[src/rtl/muller_c_pkg.sv]
// Shared definitions for the muller_c_array C-element array.
// Holds the default parameter values, the per-channel state record and a
// saturating increment helper.
package muller_c_pkg;

   localparam int unsigned CHANNELS_DEF   = 2;
   localparam int unsigned INPUTS_DEF     = 3;
   localparam int unsigned STABLE_CYC_DEF = 1;
   localparam int unsigned CNT_W_DEF      = 8;

   // Filter count field width; supports STABLE_CYC up to 65535.
   localparam int unsigned FCNT_W = 16;

   typedef struct packed {
      logic              c;
      logic [FCNT_W-1:0] f_cnt;
   } c_state_t;

   function automatic logic [31:0] sat_inc(input logic [31:0] cnt,
                                           input logic [31:0] max);
      return (cnt >= max) ? max : cnt + 32'd1;
   endfunction

endpackage

[src/rtl/muller_c_cell.sv]
// One channel of the C-element array: target detection, stability filter,
// registered C output and saturating flip counter.
// Inputs whose mask bit is set take part only in the rise condition.
module muller_c_cell
   import muller_c_pkg::*;
#(
   parameter int unsigned INPUTS     = INPUTS_DEF,
   parameter int unsigned STABLE_CYC = STABLE_CYC_DEF,
   parameter int unsigned CNT_W      = CNT_W_DEF,
   parameter logic        RESET_VAL  = 1'b0
) (
   input  logic              clk_i,
   input  logic              rst_ni,
   input  logic [INPUTS-1:0] c_in_i,
   input  logic [INPUTS-1:0] mask_i,
   input  logic              en_i,
   input  logic              clr_i,
   output logic              c_o,
   output logic [CNT_W-1:0]  cnt_o,
   output logic              c_nxt_o,
   output logic              fzero_nxt_o
);

   localparam logic [31:0] CNT_MAX  = 32'((64'd1 << CNT_W) - 64'd1);
   localparam logic [FCNT_W-1:0] F_LAST = FCNT_W'(STABLE_CYC - 1);

   c_state_t         st_q, st_d;
   logic [CNT_W-1:0] tog_q, tog_d;
   logic             rise, fall, target, flip;

   // Target value, filter progression and flip-counter update.
   always_comb begin
      st_d  = st_q;
      tog_d = tog_q;
      flip  = 1'b0;
      rise  = &c_in_i;
      fall  = ~|(c_in_i & ~mask_i);
      if (rise)      target = 1'b1;
      else if (fall) target = 1'b0;
      else           target = st_q.c;

      if (!en_i) begin
         st_d.f_cnt = '0;
      end else if (target == st_q.c) begin
         st_d.f_cnt = '0;
      end else if (st_q.f_cnt == F_LAST) begin
         st_d.c     = target;
         st_d.f_cnt = '0;
         flip       = 1'b1;
      end else begin
         st_d.f_cnt = st_q.f_cnt + FCNT_W'(1);
      end

      if (clr_i)     tog_d = '0;
      else if (flip) tog_d = CNT_W'(sat_inc(32'(tog_q), CNT_MAX));
   end

   // Channel state register with synchronous active-low reset.
   always_ff @(posedge clk_i) begin
      if (!rst_ni) begin
         st_q.c     <= RESET_VAL;
         st_q.f_cnt <= '0;
         tog_q      <= '0;
      end else begin
         st_q  <= st_d;
         tog_q <= tog_d;
      end
   end

   assign c_o         = st_q.c;
   assign cnt_o       = tog_q;
   assign c_nxt_o     = st_d.c;
   assign fzero_nxt_o = (st_d.f_cnt == '0);

endmodule

[src/rtl/muller_c_array.sv]
// Clocked array of CHANNELS Muller C-elements with stability filter,
// per-channel enable, saturating flip counters and a completion flag.
// Optional feature macro: MULLER_C_ASYM_EN adds the asym_mask port
// ("plus" inputs that only participate in the rise condition).
module muller_c_array
   import muller_c_pkg::*;
#(
   parameter int unsigned CHANNELS   = CHANNELS_DEF,
   parameter int unsigned INPUTS     = INPUTS_DEF,
   parameter int unsigned STABLE_CYC = STABLE_CYC_DEF,
   parameter int unsigned CNT_W      = CNT_W_DEF,
   parameter logic        RESET_VAL  = 1'b0
) (
   input  logic                         wb_clk_i,
   input  logic                         wb_rst_n,
   input  logic [CHANNELS*INPUTS-1:0]   c_in,
   input  logic [CHANNELS-1:0]          ch_en,
   input  logic                         clr_cnt,
`ifdef MULLER_C_ASYM_EN
   input  logic [CHANNELS*INPUTS-1:0]   asym_mask,
`endif
   output logic [CHANNELS-1:0]          c_out,
   output logic [CHANNELS*CNT_W-1:0]    tog_cnt,
   output logic                         all_done
);

   logic [CHANNELS*INPUTS-1:0] mask_w;
   logic [CHANNELS-1:0]        c_nxt, fz_nxt;
   logic                       all_done_q, all_done_d;

`ifdef MULLER_C_ASYM_EN
   assign mask_w = asym_mask;
`else
   assign mask_w = '0;
`endif

   for (genvar k = 0; k < CHANNELS; k++) begin : g_ch
      muller_c_cell #(
         .INPUTS     (INPUTS),
         .STABLE_CYC (STABLE_CYC),
         .CNT_W      (CNT_W),
         .RESET_VAL  (RESET_VAL)
      ) u_cell (
         .clk_i       (wb_clk_i),
         .rst_ni      (wb_rst_n),
         .c_in_i      (c_in[k*INPUTS +: INPUTS]),
         .mask_i      (mask_w[k*INPUTS +: INPUTS]),
         .en_i        (ch_en[k]),
         .clr_i       (clr_cnt),
         .c_o         (c_out[k]),
         .cnt_o       (tog_cnt[k*CNT_W +: CNT_W]),
         .c_nxt_o     (c_nxt[k]),
         .fzero_nxt_o (fz_nxt[k])
      );
   end

   // Completion: next outputs all equal and no channel mid-filter.
   always_comb begin
      all_done_d = ((&c_nxt) | ~(|c_nxt)) & (&fz_nxt);
   end

   // Completion flag register; reset reports done.
   always_ff @(posedge wb_clk_i) begin
      if (!wb_rst_n) all_done_q <= 1'b1;
      else           all_done_q <= all_done_d;
   end

   assign all_done = all_done_q;

endmodule
[config.mk]
export PLATFORM = ihp-sg13g2
export DESIGN_NAME = muller_c_array
export DESIGN_NICKNAME = d
export VERILOG_FILES = /design/src/rtl/muller_c_pkg.sv /design/src/rtl/muller_c_cell.sv /design/src/rtl/muller_c_array.sv
export SDC_FILE = /design/constraint.sdc
export NUM_CORES = 1
export LEC_CHECK = 0
export CAP_MARGIN = 20
export CORE_MARGIN = 20
export CORE_UTILIZATION = 50
export DETAILED_ROUTE_END_ITERATION = 8
export DONT_BUFFER_PORTS = 1
export PLACE_DENSITY = 0.78
export SETUP_SLACK_MARGIN = 0.5
export SKIP_LAST_GASP = 1
export SLEW_MARGIN = 20
export SYNTH_ARGS = -nofsm -noshare
export SYNTH_HDL_FRONTEND = slang
export SYNTH_SLANG_ARGS = --single-unit
export TNS_END_PERCENT = 20
[constraint.sdc]
create_clock -name wb_clk_i -period 1.8 [get_ports wb_clk_i]
set_clock_uncertainty 0.05 [all_clocks]
set_input_delay 0.18 -clock wb_clk_i [delete_from_list [all_inputs] [get_ports wb_clk_i]]
set_output_delay 0.18 -clock wb_clk_i [all_outputs]
set_load 0.02 [all_outputs]
==> results of run 1 <==
[per-stage QoR]
stage	instances	instance area [um^2]	setup WS, ns	util	total power, mW
2_1_floorplan	352	5350	0.202	-	1.58
3_3_place_gp	356	5370	0.227	0.572	1.59
3_5_place_dp	356	5370	0.208	0.572	1.59
4_1_cts	387	5740	0.276	0.612	2.04
5_1_grt	396	5880	0.218	0.626	2.07
6_report	396	5880	0.277	0.626	2.02
[power groups by stage]
stage | clock [mW] | sequential (mW) | combinational [mW]
2_1_floorplan | 0 | 1.55 | 0.0290
3_3_place_gp | 0 | 1.55 | 0.0319
3_5_place_dp | 0 | 1.55 | 0.0325
4_1_cts | 0.469 | 1.53 | 0.0348
5_1_grt | 0.501 | 1.53 | 0.0424
6_report | 0.454 | 1.53 | 0.0373
[cells by family (layout without fill, tap and decap cells)]
| kind of cell | Yosys count | after routing | share of synthesized area |
|---|---|---|---|
| muxes | 8 | 8 | 0.0291 |
| DFF | 51 | 51 | 0.501 |
| AOI/OAI and AO/OA | 24 | 24 | 0.0451 |
| and+or+nand+nor | 168 | 168 | 0.307 |
| xor gates and xnor gates | 32 | 32 | 0.0932 |
| buffers and inverters | 18 | 62 | 0.0226 |
| other | 1 | 51 | 0.00146 |
[Yosys cell counts (all sizes together), types with 4 or more instances]
| cell | n |
|---|---|
| xnor2 | 15 |
| nand2 | 25 |
| xor2 | 17 |
| buf | 7 |
| and3 | 7 |
| nor2 | 48 |
| nor4 | 8 |
| a22oi | 4 |
| nand4 | 7 |
| a21oi | 12 |
| nor2b | 8 |
| inv | 11 |
| mux2 | 8 |
| and4 | 7 |
| dfrbpq | 51 |
| and2 | 10 |
| nor3 | 21 |
| o21ai | 8 |
| nand3 | 17 |
[per-layer routing]
layer / wire length [um] / global-route usage / up-vias
Metal1: - / - / 1207
Metal4: 145 / 0 / 0
Metal3: 3260 / 0.0832 / 29
Metal2: 4430 / 0.143 / 891
Metal5: 0 / 0 / -
[what timing repair did]
action | in CTS | in global routing
hold buffers | 1 | 0
endpoints found under the setup margin | 19 | 25
resized for setup | 17 | 10
pin swaps | 6 | 6
setup buffers | 14 | 9
hold endpoints to repair | 3 | 0
[cell type report]
cell class	count	area [um^2]	share of cell area
tie	51	370	0.0629
inverter	11	59.9	0.0102
multi-input combinational	232	2470	0.420
timing repair buffer	35	290	0.0494
clock buffer	11	145	0.0247
sequential	51	2520	0.429
clock inverter	5	27.2	0.00463
[registers in the layout, indices dropped and copies added, names as in the netlist]
register	cells
all_done	1
g_ch.u_cell.c_o	2
g_ch.u_cell.cnt_o	16
g_ch.u_cell.st_q	32
[final timing paths]
check | from | end | slack (ns) | cells after the start
setup / recovery | g_ch[0].u_cell.st_q[9]$_SDFF_PN0_ | g_ch[0].u_cell.cnt_o[6]$_SDFFE_PP0P_ | 0.28 | 7
hold / removal | wb_rst_n | g_ch[1].u_cell.st_q[14]$_SDFF_PN0_ | 0.02 | 2
hold reg to reg | g_ch[0].u_cell.st_q[0]$_SDFF_PN0_ | g_ch[0].u_cell.st_q[0]$_SDFF_PN0_ | 0.27 | 1
setup reg to reg | g_ch[0].u_cell.st_q[9]$_SDFF_PN0_ | g_ch[0].u_cell.cnt_o[6]$_SDFFE_PP0P_ | 0.28 | 7
==> PnR_summary.wiki, run 1 <==
{| class="wikitable"
! Metric !! Value
|-
| Run status || finished, final reports clean
|-
| Final sum of negative setup slack || 0 ns
|-
| Clock share of power || 0.224
|-
| Iteration-0 DRC Markers || 100
|-
| Count of fill cells added during filler insertion || roughly 480
|-
| Tmin final || ~1.5 ns
|-
| Most common cell after layout, fill and taps aside || sg13g2_tiehi
|-
| Taps Inserted || 0
|-
| Inserted Clock Buffers || 9
|-
| Layout net count || approximately 400
|-
| Routability-driven placement congestion ratio || just under 0.5
|-
| CP delay by family, top || simple AND/OR/NAND/NOR gates
|-
| Critical-path cell list || or4_1 > nor4_2 > and4_1 > and4_2 > and4_1 > mux2_1 > nor2b_2
|-
| Number of cell rows || 25
|-
| Leading area contributor after synthesis || sg13g2_dfrbpq_1
|-
| Worst slew slack as a fraction of its limit || 0.914
|-
| Aggregate routed wire length || 7840 um
|-
| Kind of launch point of the worst setup path || flop
|-
| Final-report setup violation count || 0
|-
| Longest individual stage delay on the worst path || 0.23 ns
|-
| Worst hold path class || input port to flop
|-
| Initial DRT Pass Iterations || 4
|-
| Maximum buffer depth of the clock tree || 2
|-
| Leakage power total || between 200 and 250 nW
|-
| Number of remaining DRC errors || 0
|-
| Core box area || approximately 0.0094 mm^2
|-
| Post-synthesis register bit count || 51
|-
| Proportion of synthesized chip area in sequential cells || 0.501
|-
| Tightest hold margin || ~0.015 ns
|-
| Clock Root Buffer || sg13g2_buf_4
|-
| Top-area cell type share of the netlist area || 0.501
|-
| Global router's overall resource usage || 0.0547
|-
| Measured slew at the worst slew-check pin || 0.217 ns
|-
| Die outline height || roughly 140 um
|-
| Achievable clock frequency || approximately 0.66 GHz
|-
| Die extent in x || ~140 um
|-
| Hold Violations, Final || 0
|-
| Switching power summed over all nets || between 0.2 and 0.3 mW
|-
| Count of mapped cells out of synthesis || around 300
|-
| Data required time of the worst path || between 1.5 and 2 ns
|-
| Insertion delay of the later-clocked pin in the worst-skew pair || 0.23 ns
|-
| Routed WL per cell || approximately 20 um
|-
| Cell internal power dissipation || about 1.7 mW
|-
| Area delta synth->final || 18.0%
|-
| Post-route clock period utilization || 0.846
|-
| Kind of capture point of the worst setup path || flop
|-
| Htree depth || 3
|-
| Worst path most repeated cell || sg13g2_and4_1
|-
| Boundary pin count || 30
|-
| Pins over their slew limit || 0
|-
| PortBufs || 0
|-
| Switching portion of total power || 0.138
|-
| Number of max-fanout violations in the final report || 0
|-
| Global-route wire length before repair || approximately 12000 um
|-
| Effective utilization at floorplan || 0.531
|-
| Ratio of cells with drive above 1 in the final layout || 0.111
|-
| Clock tree from TritonCTS || built
|-
| Via count || between 2000 and 2500
|-
| Count of inserted antenna diode cells || 0
|-
| Number of global-route vias before repair || roughly 2100
|-
| Leading cell types in the layout, fill and taps excluded || 51 x sg13g2_tiehi, 48 x sg13g2_nor2_1, 39 x sg13g2_dfrbpq_1, 30 x sg13g2_buf_1, 24 x sg13g2_nand2_1
|-
| Buffering stage count on the worst path with inverters included || 0
|-
| Prevailing post-synth register cell || sg13g2_dfrbpq_1
|-
| TritonCTS sink count || 51
|-
| Area of the die || approximately 0.020 mm^2
|-
| Data arrival time of the critical path || between 1.5 and 2 ns
|-
| Leading post-synthesis cells by cell area || sg13g2_dfrbpq_1 50%, sg13g2_nor2_1 7.0%, sg13g2_xor2_1 5.0%
|-
| Kind of critical path || flop to flop
|-
| Post-synthesis cell type count || 29
|-
| Peak supply drop || around 0.0044 V
|-
| Post-detailed-placement half-perimeter wirelength || ~5800 um
|-
| Synthesized cell area || approximately 0.005 mm^2
|-
| Number of antenna violations at the first check in global routing || 0
|-
| Setup repair after global routing missed its margin || true
|-
| Pin count of the biggest net entering global routing || 9
|-
| Clock transition at the register clock pins on the worst setup and hold paths after CTS || about 0.05 ns
|-
| Synthesis warning total || 1
|-
| Top fanout value on the critical path || 7
|-
| Remaining Overflow, GRT || 0
|-
| # Max-Cap Violations || 0
|-
| Pwr Density || 344 mW/mm^2
|-
| Cell with the biggest individual delay on the critical path || sg13g2_dfrbpq_2
|-
| Average cell area after synthesis || roughly 16 um^2
|-
| Logic gate share of total power || 0.018
|-
| Via/cell ratio || ~5.4
|-
| Sequential Power Share || 0.757
|-
| Detail Route Antenna Nets || 0
|}
Power figures use the tool's default switching activity.
==> run 2, diff against run 1 <==
--- a/config.mk
+++ b/config.mk
@@ -5,6 +5,7 @@
 export SDC_FILE = /design/constraint.sdc
 export NUM_CORES = 1
 export LEC_CHECK = 0
+export ABC_AREA = 1
 export CAP_MARGIN = 20
 export CORE_MARGIN = 20
 export CORE_UTILIZATION = 50
==> constraint.sdc (replaced) <==
create_clock -name wb_clk_i -period 1.55 [get_ports wb_clk_i]
set_clock_uncertainty 0.05 [all_clocks]
set_input_delay 0.155 -clock wb_clk_i [delete_from_list [all_inputs] [get_ports wb_clk_i]]
set_output_delay 0.155 -clock wb_clk_i [all_outputs]
set_load 0.02 [all_outputs]
==> run 2 against run 1 <==
  * Critical endpoint is now all_done$_SDFF_PN1_
  * Cell count is 29% higher
  * Sequential share of layout area is 3.6 points lower
  * Non-clock buffer count increased by 40
  * Sequential cell count did not move
  * Clock-buffer cell count did not move
  * Highest routed layer unchanged
  * Die area grew 3.0%
  * The flow now finishes with violations (negative hold slack, negative setup slack)
  * Global-route usage is 1.3 points higher
  * Core utilization grew 1.6 points
  * Clock power grew 19%
==> PnR_summary.wiki, run 2 <==
{| class="wikitable"
! Metric !! Value
|-
| Prevailing post-synth register cell || sg13g2_dfrbpq_1
|-
| Die extent in x || around 140 um
|-
| Failing checks || negative hold slack, negative setup slack
|-
| Taps Inserted || 0
|-
| Worst hold path class || input port to flop
|-
| Data arrival time of the critical path || between 1.5 and 2 ns
|-
| Number of remaining DRC errors || 0
|-
| Worst slew slack as a fraction of its limit || 0.913
|-
| Worst Hold Endpoint || all_done$_SDFF_PN1_
|-
| Most frequent cells after synthesis || 75 x sg13g2_nor2_1, 57 x sg13g2_nand2_1, 51 x sg13g2_dfrbpq_1, 45 x sg13g2_inv_1, 32 x sg13g2_nand3_1
|-
| Post-route clock period utilization || 1.05
|-
| Insertion delay of the later-clocked pin in the worst-skew pair || about 0.24 ns
|-
| Detail Route Antenna Nets || 0
|-
| Number of max-fanout violations in the final report || 0
|-
| Tmin final || between 1.5 and 2 ns
|-
| Top-area cell type share of the netlist area || 0.481
|-
| Via/cell ratio || around 5.3
|-
| Clock tree from TritonCTS || built
|-
| Worst hold path cell count || 1
|-
| Cell area after layout || approximately 0.0064 mm^2
|-
| Aggregate routed wire length || approximately 9700 um
|-
| Routed WL per cell || roughly 19 um
|-
| Area delta synth->final || 23.2%
|-
| Startpoint of the lowest-slack hold path || wb_rst_n
|-
| Complex-gate fraction of the synthesized area || 0.0500
|-
| Kind of launch point of the worst setup path || flop
|-
| Cell depth of the worst flop-to-flop path || 12
|-
| Number of antenna violations at the first check in global routing || 0
|-
| Max FFs per register || 32
|-
| Beginning of the worst register-to-register path || g_ch[0].u_cell.st_q[2]$_SDFF_PN0_
|-
| Global router's overall resource usage || 0.0680
|-
| Kind of critical path || flop to flop
|-
| Clock Root Buffer || sg13g2_buf_4
|-
| Count of fill cells added during filler insertion || 541
|-
| Data required time of the worst path || 1.63 ns
|-
| Post-synthesis cell type count || 26
|-
| Peak supply drop || around 0.0049 V
|-
| Effective utilization at floorplan || 0.522
|-
| Iteration-0 DRC Markers || between 150 and 200
|-
| Multi-input gate area || 0.00251 mm^2
|-
| # Max-Cap Violations || 0
|-
| Synthesis warning total || 1
|-
| Average cell area after synthesis || between 10 and 15 um^2
|-
| TritonCTS sink count || slightly above 50
|-
| Leading cell types in the layout, fill and taps excluded || 68 x sg13g2_buf_1, 59 x sg13g2_nor2_1, 51 x sg13g2_tiehi, 48 x sg13g2_inv_1, 48 x sg13g2_nand2_1
|-
| Run status || finished with violations
|-
| Post-synthesis register bit count || between 50 and 60
|-
| Measured slew at the worst slew-check pin || 0.219 ns
|-
| Reg with most FFs || g_ch.u_cell.st_q
|-
| Most frequently used cell type in the post-synthesis netlist || sg13g2_nor2_1
|-
| Ratio of cells with drive above 1 in the final layout || 0.149
|-
| Core box area || ~0.01 mm^2
|-
| Pin count of the biggest net entering global routing || 11
|-
| Most common cell after layout, fill and taps aside || sg13g2_buf_1
|-
| XOR/XNOR Fraction of Synth Area || 0.0307
|-
| Worst setup slack for register-to-register paths || -0.08 ns
|-
| Global-route wire length before repair || roughly 15000 um
|-
| Cell area reported after detailed placement || between 0.005 and 0.006 mm^2
|-
| Leading area contributor after synthesis || sg13g2_dfrbpq_1
|-
| Initial DRT Pass Iterations || 4
|-
| Maximum buffer depth of the clock tree || 2
|-
| Critical register-to-register path endpoint || all_done$_SDFF_PN1_
|-
| Multiplexer area fraction after synthesis || 0
|-
| Routability-driven placement congestion ratio || approximately 0.47
|-
| Leakage power total || approximately 250 nW
|-
| Count of inserted antenna diode cells || 0
|-
| FF+latch area || 0.00251 mm^2
|-
| Main combinational cell family by area after synthesis || simple AND/OR/NAND/NOR gates
|-
| Area share of and/or/nand/nor cells after synthesis || 0.375
|-
| Tightest hold margin || -0.0711 ns
|-
| Via count || between 2000 and 3000
|-
| Number of global-route vias before repair || 2614
|-
| Hold Violations, Final || 9
|-
| Proportion of synthesized chip area in sequential cells || 0.481
|-
| Top fanout value on the critical path || 3
|-
| Achievable clock frequency || a little over 0.6 GHz
|-
| Clock transition at the register clock pins on the worst setup and hold paths after CTS || about 0.050 ns
|-
| Synthesized cell area || approximately 0.0052 mm^2
|-
| Leading post-synthesis cells by cell area || sg13g2_dfrbpq_1 48%, sg13g2_nor2_1 10%, sg13g2_nand2_1 8.0%
|-
| Pwr Density || approximately 370 mW/mm^2
|-
| Kind of capture point of the worst setup path || flop
|-
| Inserted Clock Buffers || 9
|-
| Setup repair after global routing missed its margin || true
|-
| Post-route setup slack || -0.0839 ns
|-
| Number of cell rows || 26
|-
| Boundary pin count || 30
|-
| Total power || around 2.4 mW
|-
| Final-report setup violation count || 2
|-
| Htree depth || 3
|-
| Remaining Overflow, GRT || 0
|-
| Post-detailed-placement half-perimeter wirelength || 7110 um
|-
| Count of mapped cells out of synthesis || ~380
|-
| Layout net count || 516
|-
| Area of the die || slightly above 0.02 mm^2
|-
| Die outline height || around 140 um
|-
| PortBufs || 0
|-
| Pins over their slew limit || 0
|}
==> run 2: changes by cell type after synthesis, moves of 10 or more <==
cell / previous run / this run
sg13g2_nor2_1: 48 / 75
sg13g2_inv_1: 11 / 45
sg13g2_nand2_1: 25 / 57
sg13g2_xor2_1: 17 / 0
sg13g2_nand2b_1: 3 / 13
sg13g2_nand3_1: 17 / 32
==> run 2: layer usage <==
layer / track usage / vias to the layer above / wire, um
Metal1: - / 1453 / -
Metal2: 0.182 / 1168 / 5490
Metal3: 0.100 / 66 / 3920
Metal4: 0 / 0 / 298
Metal5: 0 / - / 0
==> run 2: worst max-delay path by stage <==
stage | from | to | slack (ns) | depth (start not counted)
floorplan | g_ch[0].u_cell.st_q[2]$_SDFF_PN0_ | all_done$_SDFF_PN1_ | 0.02 | 12
global placement | g_ch[0].u_cell.st_q[0]$_SDFF_PN0_ | all_done$_SDFF_PN1_ | 0.001 | 14
detailed placement | g_ch[1].u_cell.st_q[0]$_SDFF_PN0_ | all_done$_SDFF_PN1_ | -0.06 | 12
CTS | g_ch[0].u_cell.st_q[1]$_SDFF_PN0_ | all_done$_SDFF_PN1_ | 0.004 | 13
global route | g_ch[0].u_cell.st_q[0]$_SDFF_PN0_ | all_done$_SDFF_PN1_ | -0.23 | 14
finish | g_ch[0].u_cell.st_q[2]$_SDFF_PN0_ | all_done$_SDFF_PN1_ | -0.08 | 12
==> run 2: cell type report <==
class,count,area share
Inverter,46,0.0417
Clock buffer,11,0.0227
Timing Repair Buffer,75,0.0885
Sequential cell,51,0.393
Tie cell,51,0.0579
Multi-Input combinational cell,271,0.392
Clock inverter,5,0.00426
==> run 2: cells by family (layout without fill, tap and decap cells) <==
group	Yosys count	after routing
xor gates and xnor gates	11	11
AOI/OAI and AO/OA	28	28
DFF	51	51
other	1	51
and+or+nand+nor	232	232
buffers and inverters	53	137
==> run 2: repair_timing <==
item / in CTS / in global routing
endpoints found under the setup margin: 38 / 46
pin swaps: 23 / 16
gates cloned: 0 / 0
gates resized for setup: 32 / 16
setup buffers: 25 / 9
endpoints found under the hold margin: 9 / 9
==> run 2: worst max-delay path, stage by stage, from the launching register on <==
cell and delay, ns:
sg13g2_dfrbpq_2 0.19, sg13g2_nand3_1 0.12, sg13g2_nor2_2 0.08, sg13g2_nand4_1 0.16
sg13g2_nor3_2 0.13, sg13g2_nand4_1 0.10, sg13g2_buf_2 0.11, sg13g2_nor2_1 0.14
sg13g2_nor2_1 0.06, sg13g2_nor3_1 0.18, sg13g2_nor3_1 0.09, sg13g2_nand3_1 0.05
sg13g2_nand2_1 0.04
==> run 2: power by group <==
group	switching (mW)	internal, mW
clock	0.299	0.238
combinational	0.0518	0.0196
sequential	0.00364	1.77
total	0.355	2.03
==> run 2: per-stage QoR <==
stage	setup TNS [ns]	cells	hold WS (ns)	utilization	setup slack [ns]
finish	-0.114	510	-0.0711	0.643	-0.0839
global route	-1.73	510	-0.0866	0.643	-0.227
CTS	0	501	-0.0727	0.631	0.00373
detailed placement	-0.0976	460	0.182	0.583	-0.0557
global placement	0	460	0.184	0.583	0.00121
floorplan	0	426	0.250	-	0.0169
==> run 3, diff against run 2 <==
--- a/config.mk
+++ b/config.mk
@@ -17,5 +17,6 @@
 export SLEW_MARGIN = 20
 export SYNTH_ARGS = -nofsm -noshare
 export SYNTH_HDL_FRONTEND = slang
+export SYNTH_HIERARCHICAL = 1
 export SYNTH_SLANG_ARGS = --single-unit
 export TNS_END_PERCENT = 20
==> run 3 against run 2 <==
  * The run still ends with negative hold slack, negative setup slack unresolved
  * Register-to-register slack got worse by 0.04 ns
  * Worst hold slack improved by 0.012 ns
  * Largest cell class unchanged
  * First-iteration DRC count fell by 42%
  * Routed wire length fell by 5.6%
  * Critical endpoint unchanged
  * Sequential power barely moved
==> PnR_summary.wiki, run 3 <==
{| class="wikitable"
! Metric !! Value
|-
| Run status || finished with violations
|-
| Failing checks || negative hold slack, negative setup slack
|-
| Leading area contributor after synthesis || sg13g2_dfrbpq_1
|-
| Switching power summed over all nets || 0.333 mW
|-
| Most common cell after layout, fill and taps aside || sg13g2_buf_1
|-
| Worst hold path class || input port to flop
|-
| Top-area cell type share of the netlist area || 0.482
|-
| Effective utilization at floorplan || 0.521
|-
| Post-synthesis register bit count || slightly above 50
|-
| Initial DRT Pass Iterations || 4
|-
| Pwr Density || ~360 mW/mm^2
|-
| Final sum of negative setup slack || -0.126 ns
|-
| Number of max-fanout violations in the final report || 0
|-
| Achievable clock frequency || about 0.60 GHz
|-
| Detail Route Antenna Nets || 0
|-
| Total power || between 2 and 2.5 mW
|-
| Peak supply drop || 0.00370 V
|-
| Leading cell types in the layout, fill and taps excluded || 83 x sg13g2_buf_1, 51 x sg13g2_tiehi, 50 x sg13g2_inv_1, 45 x sg13g2_nor2_1, 44 x sg13g2_dfrbpq_1
|-
| Tmin final || approximately 1.7 ns
|-
| Critical-path cell list || inv_1 > nor3_2 > nand4_1 > buf_1 > buf_1 > nor4_2 > nor3_1 > inv_1 > nand3_1 > nor2_1 > nand3_1 > nor3_2 > nand2_1 > inv_1 > nand2_1 > nand2_1
|-
| Taps Inserted || 0
|-
| Cell depth of the worst flop-to-flop path || 16
|-
| Area of the die || just over 0.02 mm^2
|-
| Number of global-route vias before repair || around 2600
|-
| Cell with the biggest individual delay on the critical path || sg13g2_dfrbpq_2
|-
| WL Metal2 || 4730 um
|-
| Count of fill cells added during filler insertion || between 500 and 600
|-
| Top fanout value on the critical path || 4
|-
| Cell internal power dissipation || ~2 mW
|-
| Worst slew slack as a fraction of its limit || 0.909
|-
| Worst hold path cell count || 1
|-
| Proportion of synthesized chip area in sequential cells || 0.482
|-
| Via/cell ratio || between 5 and 6
|-
| Htree depth || 3
|-
| Clock Root Buffer || sg13g2_buf_4
|-
| Global-route wire length before repair || between 10000 and 15000 um
|-
| Global router's overall resource usage || 0.0657
|-
| Area delta synth->final || 25.7%
|-
| Kind of capture point of the worst setup path || flop
|-
| Pin count of the biggest net entering global routing || 17
|-
| Buffering stage count on the worst path with inverters included || 5
|-
| Insertion delay of the later-clocked pin in the worst-skew pair || about 0.23 ns
|-
| Most frequent cells after synthesis || 52 x sg13g2_nor2_1, 51 x sg13g2_dfrbpq_1, 50 x sg13g2_inv_1, 48 x sg13g2_nand2_1, 28 x sg13g2_a21oi_1
|-
| Routed WL per cell || ~18 um
|-
| Aggregate routed wire length || 9160 um
|-
| Post-route setup slack || -0.126 ns
|-
| Routability-driven placement congestion ratio || about 0.52
|-
| Post-route clock period utilization || 1.08
|-
| Highest Signal Layer || Metal4
|-
| Clock transition at the register clock pins on the worst setup and hold paths after CTS || 0.05 ns
|-
| Reg with most FFs || g_ch.u_cell/st_q
|-
| Average cell area after synthesis || between 10 and 15 um^2
|-
| Kind of launch point of the worst setup path || flop
|-
| Placed cell count || 487
|-
| Remaining Overflow, GRT || 0
|-
| Number of cell rows || 26
|-
| Prevailing post-synth register cell || sg13g2_dfrbpq_1
|-
| Leading post-synthesis cells by cell area || sg13g2_dfrbpq_1 48%, sg13g2_nor2_1 7.3%, sg13g2_nand2_1 6.7%
|-
| Sequential Power Share || 0.756
|-
| Total stage count of the critical path || 16
|-
| Longest individual stage delay on the worst path || 0.20 ns
|-
| Maximum buffer depth of the clock tree || 2
|-
| Pins over their slew limit || 0
|-
| CP delay by family, top || simple AND/OR/NAND/NOR gates
|-
| Measured slew at the worst slew-check pin || between 0.2 and 0.25 ns
|-
| Die extent in x || around 140 um
|-
| Leakage power total || between 200 and 250 nW
|-
| Boundary pin count || 30
|-
| Data required time of the worst path || around 1.6 ns
|-
| Synthesis warning total || 5
|-
| Iteration-0 DRC Markers || between 100 and 150
|-
| Synthesized cell area || between 0.005 and 0.006 mm^2
|-
| Number of remaining DRC errors || 0
|-
| Kind of critical path || flop to flop
|-
| Setup repair after global routing missed its margin || true
|-
| Cell Count, Final, Fillers Out || 521
|-
| # Max-Cap Violations || 0
|-
| Ratio of cells with drive above 1 in the final layout || 0.127
|-
| Count of inserted antenna diode cells || 0
|-
| Count of mapped cells out of synthesis || between 300 and 400
|-
| Max FFs per register || 32
|-
| Length of routed Metal3 wiring || a little over 4000 um
|-
| Metal4 wire length || 344 um
|-
| Die outline height || around 140 um
|-
| TritonCTS sink count || 51
|-
| Number of antenna violations at the first check in global routing || 0
|-
| Clock tree from TritonCTS || built
|-
| PortBufs || 0
|-
| Inserted Clock Buffers || 9
|-
| Core box area || 0.00995 mm^2
|-
| Tightest hold margin || -0.0586 ns
|-
| Final-report setup violation count || 1
|-
| Final core area utilization || 0.655
|-
| Clock share of power || 0.215
|-
| Layout net count || 529
|-
| Switching portion of total power || 0.142
|-
| # hold bufs at CTS || 2
|-
| Logic gate share of total power || 0.029
|-
| Most frequently used cell type in the post-synthesis netlist || sg13g2_nor2_1
|-
| Data arrival time of the critical path || 1.74 ns
|-
| Post-detailed-placement half-perimeter wirelength || 7130 um
|-
| Hold Violations, Final || 13
|-
| Post-synthesis cell type count || 27
|-
| Via count || around 2700
|}
==> run 3: metal layers <==
metal | GRT usage | vias up
Metal3 | 0.105 | 64
Metal1 | - | 1476
Metal2 | 0.163 | 1149
Metal5 | 0 | -
Metal4 | 0.00236 | 0
==> run 3: cells by family after synthesis <==
family	after synthesis	synth area share
DFF	51	0.482
buffers and inverters	54	0.0595
and+or+nand+nor	207	0.350
other	4	0.00560
xor gates and xnor gates	13	0.0364
AOI/OAI and AO/OA	38	0.0665
==> run 3: power by group through the flow <==
stage / Combinational (mW) / Sequential, mW / Clock, mW
final: 0.0675 / 1.78 / 0.506
after global routing: 0.0764 / 1.77 / 0.566
after CTS: 0.0628 / 1.78 / 0.525
after detailed placement: 0.0576 / 1.80 / 0
after global placement: 0.0564 / 1.80 / 0
after floorplan: 0.0446 / 1.80 / 0
==> run 3: area by class of cell <==
cell class	instances	area [um^2]	area share
Inverter	51	288	0.0443
Clock inverter	5	27.2	0.00418
Clock buffer	9	131	0.0200
Multi-Input combinational cell	258	2460	0.378
Timing Repair Buffer	90	686	0.105
Tie cell	57	414	0.0635
Sequential cell	51	2510	0.385
==> run 3: through the flow <==
| step | setup WS (ns) | instance area (um^2) |
|---|---|---|
| 6_report | -0.126 | 6520 |
| 3_3_place_gp | -0.0951 | 6060 |
| 5_1_grt | -0.294 | 6520 |
| 2_1_floorplan | -0.129 | 5580 |
| 4_1_cts | -0.122 | 6420 |
| 3_5_place_dp | -0.133 | 6060 |
==> run 3: what timing repair did <==
item	CTS	global route
hold endpoints to repair	16	13
setup buffers	12	6
pin swaps	9	9
resized for setup	18	18
setup endpoints to repair	38	47
==> run 3: path summary, 6_finish.rpt <==
| check | start | to | slack, ns |
|---|---|---|---|
| hold / removal | wb_rst_n | all_done$_SDFF_PN1_ | -0.06 |
| hold reg to reg | g_ch[0].u_cell/c_o$_SDFF_PN0_ | g_ch[0].u_cell/c_o$_SDFF_PN0_ | 0.31 |
| setup reg to reg | g_ch[1].u_cell/st_q[3]$_SDFF_PN0_ | all_done$_SDFF_PN1_ | -0.13 |
| setup / recovery | g_ch[1].u_cell/st_q[3]$_SDFF_PN0_ | all_done$_SDFF_PN1_ | -0.13 |
